## config.mk

```make
export PLATFORM = ihp-sg13g2
export DESIGN_NAME = debounced_logic_gate
export DESIGN_NICKNAME = d
export VERILOG_FILES = /design/src/rtl/debounced_logic_gate.sv
export SDC_FILE = /design/constraint.sdc
export NUM_CORES = 1
export LEC_CHECK = 0
export ABC_AREA = 1
export BUFFER_PORTS_ARGS = -buffer_cell sg13g2_buf_2
export CORE_MARGIN = 18
export CORE_UTILIZATION = 50
export CTS_CLUSTER_SIZE = 8
export DETAILED_ROUTE_END_ITERATION = 10
export GPL_TIMING_DRIVEN = 1
export PLACE_DENSITY = 0.7
export SYNTH_ARGS = -nofsm -noshare
export SYNTH_HDL_FRONTEND = slang
export SYNTH_SLANG_ARGS = --single-unit
```

## constraint.sdc

```tcl
create_clock -name clk -period 3.7 [get_ports clk]
set_input_delay 0.185 -clock clk [delete_from_list [all_inputs] [get_ports clk]]
set_output_delay 0.185 -clock clk [all_outputs]
set_load 0.05 [all_outputs]
```

## src/rtl/debounced_logic_gate.sv

```systemverilog
// Debounced pushbutton logic gate.
// Synchronises and debounces NUM_BTNS active-low buttons, then combines the
// debounced pressed states with a run-time selectable function. The function
// drives a registered LED and a one-cycle pulse on the LED's rising edge.
//
// Ports:
//   clk        system clock, all logic on the rising edge
//   rst_btn    asynchronous active-low reset
//   btn_n      raw button pins, asynchronous, 0 = pressed
//   mode       gate function: 0 AND, 1 OR, 2 XOR (odd parity), 3 NAND
//   btn_state  debounced pressed state, active high
//   led_0      registered gate result
//   led_rise   one-cycle pulse when led_0 goes 0 -> 1
module debounced_logic_gate #(
    parameter int unsigned NUM_BTNS        = 2,
    parameter int unsigned DEBOUNCE_CYCLES = 120000
) (
    input  logic                clk,
    input  logic                rst_btn,
    input  logic [NUM_BTNS-1:0] btn_n,
    input  logic [1:0]          mode,
    output logic [NUM_BTNS-1:0] btn_state,
    output logic                led_0,
    output logic                led_rise
);

    localparam int unsigned CNT_W = $clog2(DEBOUNCE_CYCLES + 1);
    localparam logic [CNT_W-1:0] CNT_LAST = CNT_W'(DEBOUNCE_CYCLES - 1);

    typedef enum logic [1:0] {
        MODE_AND  = 2'd0,
        MODE_OR   = 2'd1,
        MODE_XOR  = 2'd2,
        MODE_NAND = 2'd3
    } mode_e;

    logic [NUM_BTNS-1:0] sync_1;
    logic [NUM_BTNS-1:0] sync_2;
    logic [CNT_W-1:0]    cnt      [NUM_BTNS];
    logic [CNT_W-1:0]    cnt_next [NUM_BTNS];
    logic [NUM_BTNS-1:0] state_next;
    logic                gate_c;
    mode_e               mode_sel;

    // Two-flop synchroniser; resets to the released level (pins high).
    always_ff @(posedge clk or negedge rst_btn) begin
        if (!rst_btn) begin
            sync_1 <= '1;
            sync_2 <= '1;
        end else begin
            sync_1 <= btn_n;
            sync_2 <= sync_1;
        end
    end

    // Per-channel debounce: a sample matching the accepted state clears the
    // count, so any bounce restarts the wait. The terminal compare stops the
    // counter before it can reach its wrap point.
    always_comb begin
        state_next = btn_state;
        for (int i = 0; i < int'(NUM_BTNS); i++) begin
            cnt_next[i] = cnt[i];
            if (~sync_2[i] == btn_state[i]) begin
                cnt_next[i] = '0;
            end else if (cnt[i] == CNT_LAST) begin
                state_next[i] = ~btn_state[i];
                cnt_next[i]   = '0;
            end else begin
                cnt_next[i] = cnt[i] + CNT_W'(1);
            end
        end
    end

    // Debounce state and counter registers.
    always_ff @(posedge clk or negedge rst_btn) begin
        if (!rst_btn) begin
            btn_state <= '0;
            for (int i = 0; i < int'(NUM_BTNS); i++) begin
                cnt[i] <= '0;
            end
        end else begin
            btn_state <= state_next;
            for (int i = 0; i < int'(NUM_BTNS); i++) begin
                cnt[i] <= cnt_next[i];
            end
        end
    end

    // Gate function over the current debounced state.
    assign mode_sel = mode_e'(mode);

    always_comb begin
        gate_c = 1'b0;
        case (mode_sel)
            MODE_AND:  gate_c = &btn_state;
            MODE_OR:   gate_c = |btn_state;
            MODE_XOR:  gate_c = ^btn_state;
            MODE_NAND: gate_c = ~(&btn_state);
            default:   gate_c = 1'b0;
        endcase
    end

    // LED register; the pulse compares the new value against the old LED.
    always_ff @(posedge clk or negedge rst_btn) begin
        if (!rst_btn) begin
            led_0    <= 1'b0;
            led_rise <= 1'b0;
        end else begin
            led_0    <= gate_c;
            led_rise <= gate_c & ~led_0;
        end
    end

endmodule

```

# Word level (Yosys, flattened, before mapping)
# Cells that the tools add are included.
[classes] n_addsub=2 eq_ne=7 n_mux=5 n_bitwise=9 n_reduce_logical=6
[ops] op="$mux W17" count=4
[ops] op="$add A17 B1 Y17 const B" count=2
[ops] op="$eq A17 B17 Y1 const B" count=2
[ops] op="$not A1 Y1" count=8
[ops] op="$reduce_and A2 Y1" count=3
[ops] op="$eq A2 B2 Y1 const B" count=2
[ops] op="$pmux W1 S4" count=1
[ops] op="$eq A1 B1 Y1" count=2
[ops] op="$eq A2 B1 Y1 const B" count=1
[ops] op="$logic_not A2 Y1" count=1
[ops] op="$reduce_or A2 Y1" count=1
[ops] op="$reduce_xor A2 Y1" count=1
[ops] op="$and A1 B1 Y1" count=1
[totals] register_bits=42 input_bits=6 output_inout_bits=4

# Depth between registers and ports, before layout
# Gate-level depths: netlist of the first run.
[depth] ltp_word=4 ltp_mapped=11

# Least setup slack after synthesis of the first run
# No wires, ideal clock.
[synth_path] path_kind="flip-flop to flip-flop" startpoint="register cnt[17] (netlist name)" endpoint="register cnt[33] (netlist name)" setup_ns=0.119 t_arrival_ns=1.304 required_ns=3.581 path_slack_ns=2.277 path_stages_with_launch=10 n_path_buf=0 period_less_slack_ns=1.423 path_cell_list="dfrbpq_1 -> nand2_2 -> nor3_2 -> nand4_1 -> nor3_2 -> nand4_1 -> nor3_2 -> nand3_1 -> nand2b_2 -> nor2b_2"
[synth_rtl] element="start, declared" line_no="39" rtl="logic [CNT_W-1:0] cnt [NUM_BTNS];"
[synth_rtl] element="start signal, assigned by index" line_no="84" rtl="cnt[i] <= cnt_next[i];"

==> flow_metrics.env, run 1 <==
export IMPL_place_congestion=0.472
export IMPL_path_class="reg -> reg"
export IMPL_grt_pass1_vias=1368
export IMPL_syn_nets=204
export IMPL_nets=232
export IMPL_crit_family="simple AND/OR/NAND/NOR gates"
export IMPL_period_share_pct=47.1
export IMPL_max_slew_margin_pct=88.8
export IMPL_clock_sinks=42
export IMPL_crit_arrival_ns=1.85
export IMPL_antenna_cells=0
export IMPL_synth_top_area_share_pct=61.1
export IMPL_cts_tree="done"
export IMPL_finalWirelength_um=4520
export IMPL_syn_area_per_cell_um2=17.0
export IMPL_die_height_um=118
export IMPL_cts_buffers=9
export IMPL_drt_metal2_wl_um=2610
export IMPL_ant_nets=0
export IMPL_rsz0062_at_grt="false"
export IMPL_fillers=340
export IMPL_ys_ff_latch=42
export IMPL_multiInputGateArea_mm2=0.00113
export IMPL_cts_setup_buffers=0
export IMPL_root_buffer="buf_4"
export IMPL_post_route_min_period_ns=1.74
export IMPL_end_kind="flop"
export IMPL_skew_ns=0.00395
export IMPL_synth_area_mm2=0.00337
export IMPL_hold_violations=0
export IMPL_postSynthCellCount=198
export IMPL_start_kind="flop"
export IMPL_setup_tns_ns=0
export IMPL_status="completed"
export IMPL_ys_warn_count=1
export IMPL_p_leak_nw=192
export IMPL_drc=0
export IMPL_dr_wl_metal4_um=102
export IMPL_area_growth_syn_to_layout_pct=9.00
export IMPL_ir_worst_vdd_uv=1580
export IMPL_via_count=1387
export IMPL_fin_total_pwr_w=0.000840
export IMPL_synth_common_cells="dfrbpq_1 (42), nor2_1 (37), inv_1 (32), nor3_1 (29), nand2_1 (16)"
export IMPL_worst_ep_required_time_ns=3.80
export IMPL_n_tap_cell=0
export IMPL_globalRouteTotalUtil_pct=5.04
export IMPL_path_cells="nand2_2 -> nor3_2 -> nand4_1 -> nor3_2 -> nand4_1 -> nor3_2 -> nand3_1 -> nand2b_2 -> nor2b_2"
export IMPL_dp_cells=215
export IMPL_placed_area_mm2=0.00351
export IMPL_grt_pass1_wl_um=7860
export IMPL_max_stage_delay_ns=0.29
export IMPL_slew_violations=0
export IMPL_gr_total_overflow=0
export IMPL_clk_latency_ns=0.22
export IMPL_yosysMostFrequentCell="dfrbpq_1"
export IMPL_drive_gt1_share_pct=12.2
export IMPL_cts_max_path_buffers=2
export IMPL_wl_metal3_um=1810
export IMPL_cp_buffers_inverters=0
export IMPL_synth_largest_area_cell="dfrbpq_1"
export IMPL_rows=21
export IMPL_post_cts_resize_count=0
export IMPL_io_pins=10
export IMPL_power_density_mw_per_mm2=229
export IMPL_final_cell_count_no_fill=230
export IMPL_final_area_mm2=0.00367
export IMPL_die_area_mm2=0.0139
export IMPL_htree_levels=3
export IMPL_worstPathMaxFanout=5
export IMPL_path_clk_slew_ns=0.05
export IMPL_hold_class="in -> reg"
export IMPL_io_buffers=9
export IMPL_drv_fanout=0
export IMPL_max_freq_mhz=574
export IMPL_synth_ff_type="dfrbpq_1"
export IMPL_grt_antenna_before_repair=0
export IMPL_drtPass1Iterations=4
export IMPL_drtIter0Drc=87
export IMPL_synth_area_leaders="dfrbpq_1 (61%), nor2_1 (8.0%), nor3_1 (7.8%)"
export IMPL_hold_buffers=0
export IMPL_cp_common_cell="nor3_2"
export IMPL_die_w_um=118
export IMPL_seq_area_frac_synth_pct=61.1
export IMPL_vias_per_cell=6.03
export IMPL_yosysUniqueCellTypes=20
export IMPL_hpwl_um=3330
export IMPL_setup_viol=0
export IMPL_grt_start_max_net_pins=9
export IMPL_maxCapViolations=0
export IMPL_regArea_mm2=0.00206
export IMPL_cp_slowest_cell="nand4_1"
export IMPL_initial_core_util_pct=52.0
export IMPL_tightest_slew_ns=0.282
export IMPL_wl_per_cell_um=19.7
export IMPL_core_mm2=0.00648
[metal layers]
layer   share of wire [%]  vias up  track usage, %
Metal1                  -      735               -
Metal2                 58      622            13.6
Metal3                 40       30            7.40
Metal4                2.3        0               0
Metal5                  0        -               0
[path summary, 6_finish.rpt]
kind / cells past startpoint / slack (ns) / to / from
setup / recovery: 9 / 1.96 / cnt[33] / cnt[17]
min in group asynchronous: 1 / 0.15 / sync_1[0] / rst_btn
hold / removal: 2 / 0.06 / sync_1[0] / btn_n[0]
max in group asynchronous: 3 / 3.08 / cnt[6] / rst_btn
setup reg to reg: 9 / 1.96 / cnt[33] / cnt[17]
hold reg to reg: 0 / 0.20 / sync_2[0] / sync_1[0]
[placed cells by master (no fill, tap or decap), drive strengths merged]
cell,n
a21oi,3
and2,3
and3,2
buf,26
dfrbpq,42
inv,38
mux2,2
nand2,18
nand2b,3
nand3,3
nand4,6
nor2,37
nor2b,5
nor3,34
nor4,3
o21ai,3
xor2,2
[flip-flops by register name, summed over array words and instances, names as in the netlist]
name       count
led_0          1
led_rise       1
cnt           34
btn_state      2
sync_2         2
sync_1         2
[power breakdown]
| group | switching (W) | internal, W |
|---|---|---|
| clock | 0.000103 | 0.0000942 |
| combinational | 0.0000149 | 0.00000623 |
| sequential | 0.00000270 | 0.000619 |
[kinds of logic after synthesis]
kind of cell | synth area share [%]
compound gates | 1.62
xor+xnor | 0.863
mux | 1.08
simple gates | 30.1
buf+inv | 5.18
flops | 61.1
[per-stage QoR]
stage | hold slack (ns) | util [%] | worst slack, ns
2_1_floorplan | 0.184 | - | 2.28
3_3_place_gp | 0.190 | 54.1 | 2.09
3_5_place_dp | 0.193 | 54.1 | 1.96
4_1_cts | 0.0546 | 56.6 | 1.94
5_1_grt | 0.0366 | 56.6 | 1.77
6_report | 0.0641 | 56.6 | 1.96
[cell type report]
| class | instances | area share, % |
|---|---|---|
| flip-flops and latches | 42 | 56.1 |
| clock inverters | 6 | 0.890 |
| repair buffers | 17 | 3.81 |
| multi-input cells | 124 | 30.9 |
| clock buffers | 9 | 3.56 |
| inverters | 32 | 4.75 |
[worst register-to-register path, stage delays in order (launching register included)]
cell	delay (ns)
dfrbpq_1	0.21
nand2_2	0.08
nor3_2	0.14
nand4_1	0.24
nor3_2	0.17
nand4_1	0.29
nor3_2	0.18
nand3_1	0.15
nand2b_2	0.05
nor2b_2	0.10
Power figures use the tool's default switching activity.
==> run 2, diff against run 1 <==
PLACE_DENSITY = 0.73   (was 0.7)
clock period = 1.5 ns   (was 3.7 ns; I/O delays follow)
==> run 2 against run 1 <==
Against the previous run: die area did not move; core utilization rose by 2.8 points; non-clock buffer count rose by 19; routed wire length rose by 0.35%; combinational power rose to 2.7 times the previous value; setup slack got worse by 1.9 ns; total power rose by 150%; critical endpoint unchanged; largest cell class unchanged.
==> flow_metrics.env, run 2 (synthesized netlist as in run 1, its figures left out) <==
export IMPL_status="completed"
export IMPL_hold_class="in -> async"
export IMPL_fillers=337
export IMPL_wl_per_cell_um=18.2
export IMPL_fin_total_pwr_w=0.00207
export IMPL_worstPathMaxFanout=4
export IMPL_drive_gt1_share_pct=15.3
export IMPL_combPwrFrac_pct=2.8
export IMPL_start_kind="flop"
export IMPL_globalRouteTotalUtil_pct=5.08
export IMPL_p_leak_nw=181
export IMPL_worstReg2RegStart="cnt[18]"
export IMPL_cts_tree="done"
export IMPL_rsz0062_at_grt="true"
export IMPL_worstReg2RegEnd="cnt[33]"
export IMPL_setup_ws_ns=0.0492
export IMPL_cp_common_cell="nor3_2"
export IMPL_regMostFlops="cnt"
export IMPL_via_count=1344
export IMPL_rows=21
export IMPL_io_buffers=9
export IMPL_gr_total_overflow=0
export IMPL_skew_ns=0.00276
export IMPL_die_height_um=118
export IMPL_setup_viol=0
export IMPL_period_share_pct=96.7
export IMPL_finalWirelength_um=4540
export IMPL_path_cells="nand2_2 -> nor3_2 -> nand4_1 -> nor3_2 -> nand4_1 -> buf_2 -> nor3_2 -> nand3_1 -> nand2b_2 -> nor2b_2"
export IMPL_cp_buffers_inverters=1
export IMPL_final_common_cell="inv_1"
export IMPL_r2r_setup_slack_ns=0.05
export IMPL_setup_tns_ns=0
export IMPL_power_density_mw_per_mm2=538
export IMPL_placed_area_mm2=0.00356
export IMPL_crit_start="cnt[18]"
export IMPL_cp_slowest_cell="dfrbpq_2"
export IMPL_root_buffer="buf_4"
export IMPL_grt_antenna_before_repair=0
export IMPL_worst_ep_required_time_ns=1.61
export IMPL_htree_levels=3
export IMPL_final_cell_mix="inv_1 (38), dfrbpq_1 (37), nor2_1 (35)"
export IMPL_max_slew_margin_pct=91.0
export IMPL_tightest_slew_ns=0.225
export IMPL_ant_nets=0
export IMPL_end_kind="flop"
export IMPL_power_frac_seq_pct=74.2
export IMPL_crit_arrival_ns=1.56
export IMPL_p_sw_w=0.000288
export IMPL_hpwl_um=3260
export IMPL_drv_fanout=0
export IMPL_place_congestion=0.464
export IMPL_grt_pass1_wl_um=7780
export IMPL_die_area_mm2=0.0139
export IMPL_cell_internal_pwr_w=0.00178
export IMPL_post_place_ws_ns=0.0645
export IMPL_clock_sinks=42
export IMPL_cts_buffers=9
export IMPL_core_mm2=0.00648
export IMPL_post_route_min_period_ns=1.45
export IMPL_crit_family="simple AND/OR/NAND/NOR gates"
export IMPL_nets=251
export IMPL_crit_path_end="cnt[33]"
export IMPL_io_pins=10
export IMPL_max_freq_mhz=689
export IMPL_maxCapViolations=0
export IMPL_grt_start_max_net_pins=9
export IMPL_area_growth_syn_to_layout_pct=14.4
export IMPL_path_clk_slew_ns=0.04
export IMPL_clk_latency_ns=0.23
export IMPL_final_area_mm2=0.00385
export IMPL_initial_core_util_pct=52.0
export IMPL_die_w_um=118
export IMPL_p_clk_share_pct=23.0
export IMPL_antenna_cells=0
export IMPL_max_stage_delay_ns=0.20
export IMPL_hold_violations=0
export IMPL_cp_depth=10
export IMPL_p_sw_share_pct=13.9
export IMPL_path_class="reg -> reg"
export IMPL_largest_register_ffs=34
export IMPL_grt_pass1_vias=1359
export IMPL_drtPass1Iterations=4
export IMPL_vias_per_cell=5.40
export IMPL_n_tap_cell=0
export IMPL_rr_worst_depth=10
export IMPL_cts_max_path_buffers=2
export IMPL_whs_ns=0.0702
export IMPL_slew_violations=0
export IMPL_drtIter0Drc=98
export IMPL_drc=0
export IMPL_ir_worst_vdd_uv=4670
==> run 2: cell types whose count changed in the layout (fill, tap and decap cells not counted) <==
cell           previous run  this run
dlygate4sd3_1             0         2
dfrbpq_2                  0         5
nand2_1                  16        15
nor2b_2                   2         3
nor2_2                    0         2
dfrbpq_1                 42        37
nand2_2                   2         3
buf_1                     8        24
nor2_1                   37        35
nor2b_1                   3         2
buf_2                     9        10
==> run 2: layout make-up <==
type / count / area (um^2) / area share, %
Sequential cell: 42 / 2070 / 53.7
Timing Repair Buffer: 36 / 298 / 7.73
Clock buffer: 9 / 131 / 3.39
Clock inverter: 6 / 32.7 / 0.848
Multi-Input combinational cell: 124 / 1150 / 29.8
Inverter: 32 / 174 / 4.52
==> run 2: worst register-to-register path: cells and delay by family (launching register included) <==
| family | cells | stage delay [ns] |
|---|---|---|
| and+or+nand+nor | 9 | 1.01 |
| buffers and inverters | 1 | 0.12 |
| DFF | 1 | 0.20 |
==> run 2: metrics by stage <==
stage | instances | util (%)
floorplan | 198 | -
global placement | 222 | 54.9
detailed placement | 222 | 54.9
CTS | 239 | 57.9
global route | 249 | 59.4
finish | 249 | 59.4
==> run 2: power groups by stage <==
stage | Combinational (W) | Sequential (W) | Clock (W)
after global placement | 0.0000529 | 0.00155 | 0
after detailed placement | 0.0000531 | 0.00155 | 0
after floorplan | 0.0000182 | 0.00156 | 0
final | 0.0000582 | 0.00154 | 0.000476
after CTS | 0.0000564 | 0.00153 | 0.000490
after global routing | 0.0000657 | 0.00153 | 0.000549
==> run 2: what timing repair did <==
action | in CTS | in global routing
hold endpoints to repair | 2 | 0
resized for setup | 0 | 9
hold buffers | 2 | 0
endpoints found under the setup margin | 0 | 6
setup buffers | 0 | 10
==> run 2: routing by layer <==
| layer | routed length [um] | vias to the layer above | track usage (%) |
|---|---|---|---|
| Metal5 | 0 | - | 0 |
| Metal4 | 31 | 0 | 0.0686 |
| Metal3 | 1700 | 10 | 7.30 |
| Metal2 | 2800 | 562 | 13.8 |
| Metal1 | - | 772 | - |
==> run 2: how the worst min path moves through the flow <==
stage | start | to | slack (ns)
after floorplan | btn_n[0] | sync_1[0] | 0.13
after global placement | btn_n[1] | sync_1[1] | 0.18
after detailed placement | btn_n[1] | sync_1[1] | 0.18
after CTS | rst_btn | cnt[31] | 0.06
after global routing | rst_btn | cnt[31] | 0.05
final | rst_btn | cnt[31] | 0.07
==> run 3, diff against run 2 <==
CORE_MARGIN = 20   (was 18)
HOLD_SLACK_MARGIN = 0.12   (was default)
==> run 3 against run 2 <==
Against the previous run: cell count grew 0.80%; fmax down 2.5%; routed wire length is 7.1% higher; critical endpoint is now cnt[15]; total power is 0.16% lower; critical path type unchanged.
==> flow_metrics.env, run 3 (synthesized netlist as in run 1, its figures left out) <==
export IMPL_status="completed"
export IMPL_setup_viol=0
export IMPL_wl_per_cell_um=19.4
export IMPL_antenna_cells=0
export IMPL_grt_pass1_vias=1401
export IMPL_drc=0
export IMPL_core_mm2=0.00617
export IMPL_setup_ws_ns=0.0120
export IMPL_combPwrFrac_pct=2.8
export IMPL_drtPass1Iterations=4
export IMPL_p_sw_w=0.000287
export IMPL_start_kind="flop"
export IMPL_max_slew_margin_pct=90.8
export IMPL_period_share_pct=99.2
export IMPL_vias_per_cell=5.69
export IMPL_final_common_cell="dfrbpq_1"
export IMPL_drv_fanout=0
export IMPL_final_cell_mix="dfrbpq_1 (40), inv_1 (37), nor2_1 (35)"
export IMPL_p_sw_share_pct=13.9
export IMPL_largest_register_ffs=34
export IMPL_dp_cells=221
export IMPL_hpwl_um=3640
export IMPL_globalRouteTotalUtil_pct=5.00
export IMPL_place_congestion=0.482
export IMPL_htree_levels=3
export IMPL_cts_buffers=9
export IMPL_hold_class="in -> reg"
export IMPL_max_freq_mhz=672
export IMPL_ant_nets=0
export IMPL_nets=253
export IMPL_slew_violations=0
export IMPL_grt_antenna_before_repair=0
export IMPL_tightest_slew_ns=0.231
export IMPL_power_frac_seq_pct=74.2
export IMPL_clk_latency_ns=0.23
export IMPL_path_clk_slew_ns=0.04
export IMPL_power_density_mw_per_mm2=532
export IMPL_worstReg2RegEnd="cnt[15]"
export IMPL_cp_slowest_cell="dfrbpq_2"
export IMPL_fillers=306
export IMPL_cts_tree="done"
export IMPL_ir_worst_vdd_uv=2710
export IMPL_crit_path_end="cnt[15]"
export IMPL_cts_max_path_buffers=2
export IMPL_cell_internal_pwr_w=0.00178
export IMPL_post_route_min_period_ns=1.49
export IMPL_path_cells="nand3_1 -> nor2b_2 -> nand2_2 -> nor2b_2 -> nand2_2 -> nor3_2 -> nand4_1 -> nor3_2 -> and2_1 -> nor2_1 -> nor2_1"
export IMPL_io_pins=10
export IMPL_end_kind="flop"
export IMPL_rr_worst_depth=11
export IMPL_p_clk_share_pct=23.0
export IMPL_n_tap_cell=0
export IMPL_p_leak_nw=163
export IMPL_rows=20
export IMPL_worstReg2RegStart="cnt[1]"
export IMPL_die_area_mm2=0.0149
export IMPL_max_stage_delay_ns=0.19
export IMPL_crit_arrival_ns=1.59
export IMPL_skew_ns=0.00448
export IMPL_gr_total_overflow=0
export IMPL_area_growth_syn_to_layout_pct=15.5
export IMPL_die_w_um=122
export IMPL_path_class="reg -> reg"
export IMPL_setup_tns_ns=0
export IMPL_worstPathMaxFanout=5
export IMPL_rsz0062_at_grt="true"
export IMPL_fin_total_pwr_w=0.00207
export IMPL_io_buffers=9
export IMPL_grt_start_max_net_pins=9
export IMPL_clock_sinks=42
export IMPL_die_height_um=122
export IMPL_drtIter0Drc=56
export IMPL_worst_ep_required_time_ns=1.60
export IMPL_regMostFlops="cnt"
export IMPL_via_count=1427
export IMPL_root_buffer="buf_4"
export IMPL_crit_start="cnt[1]"
export IMPL_grt_pass1_wl_um=8060
export IMPL_post_place_ws_ns=-0.0148
export IMPL_initial_core_util_pct=54.6
export IMPL_drive_gt1_share_pct=15.9
export IMPL_final_cell_count_no_fill=251
export IMPL_finalWirelength_um=4860
export IMPL_r2r_setup_slack_ns=0.01
export IMPL_maxCapViolations=0
export IMPL_hold_violations=0
run 3: worst max-delay path: cells and delay by family (launching register included):
kind | cells | cell delay, ns
AND/OR/NAND/NOR | 11 | 1.17
flip-flops | 1 | 0.19
run 3: worst min-delay path by stage:
stage	end	cells after the start	startpoint
after detailed placement	sync_1[0]	2	btn_n[0]
after floorplan	sync_1[0]	1	btn_n[0]
after global routing	led_0	4	mode[1]
after global placement	sync_1[1]	2	btn_n[1]
after CTS	led_0	4	mode[1]
final	led_0	4	mode[1]
run 3: what timing repair did:
item                                    in CTS  in global routing
hold endpoints to repair                     3                  0
hold buffers                                 3                  0
resized for setup                            0                 10
pin swaps                                    1                 10
endpoints found under the setup margin       2                 11
setup buffers                                2                 11
run 3: final cells by class:
class / instances / area [um^2] / area share, %
clock buffers: 9 / 131 / 3.36
multi-input cells: 124 / 1160 / 29.9
repair buffers: 38 / 323 / 8.31
clock inverters: 6 / 32.7 / 0.840
flip-flops and latches: 42 / 2060 / 53.0
inverters: 32 / 176 / 4.53
run 3: through the flow:
stage                     area [um^2]  hold WS [ns]  utilization, %
after CTS                        3780         0.136            61.2
after floorplan                  3370         0.126               -
final                            3890         0.143            63.0
after global routing             3890         0.138            63.0
after detailed placement         3550         0.185            57.6
after global placement           3550         0.185            57.6
run 3: power groups by stage:
stage / sequential [W] / combinational, W / clock, W
6_report: 0.00153 / 0.0000589 / 0.000475
5_1_grt: 0.00153 / 0.0000656 / 0.000540
3_3_place_gp: 0.00155 / 0.0000511 / 0
3_5_place_dp: 0.00155 / 0.0000535 / 0
2_1_floorplan: 0.00156 / 0.0000182 / 0
4_1_cts: 0.00153 / 0.0000581 / 0.000493
run 3: per-layer routing:
metal   wire length [um]  track usage [%]  share of wire (%)
Metal5                 0                0                  0
Metal2              2930             13.5                 60
Metal4                70                0                1.4
Metal3              1850             7.22                 38
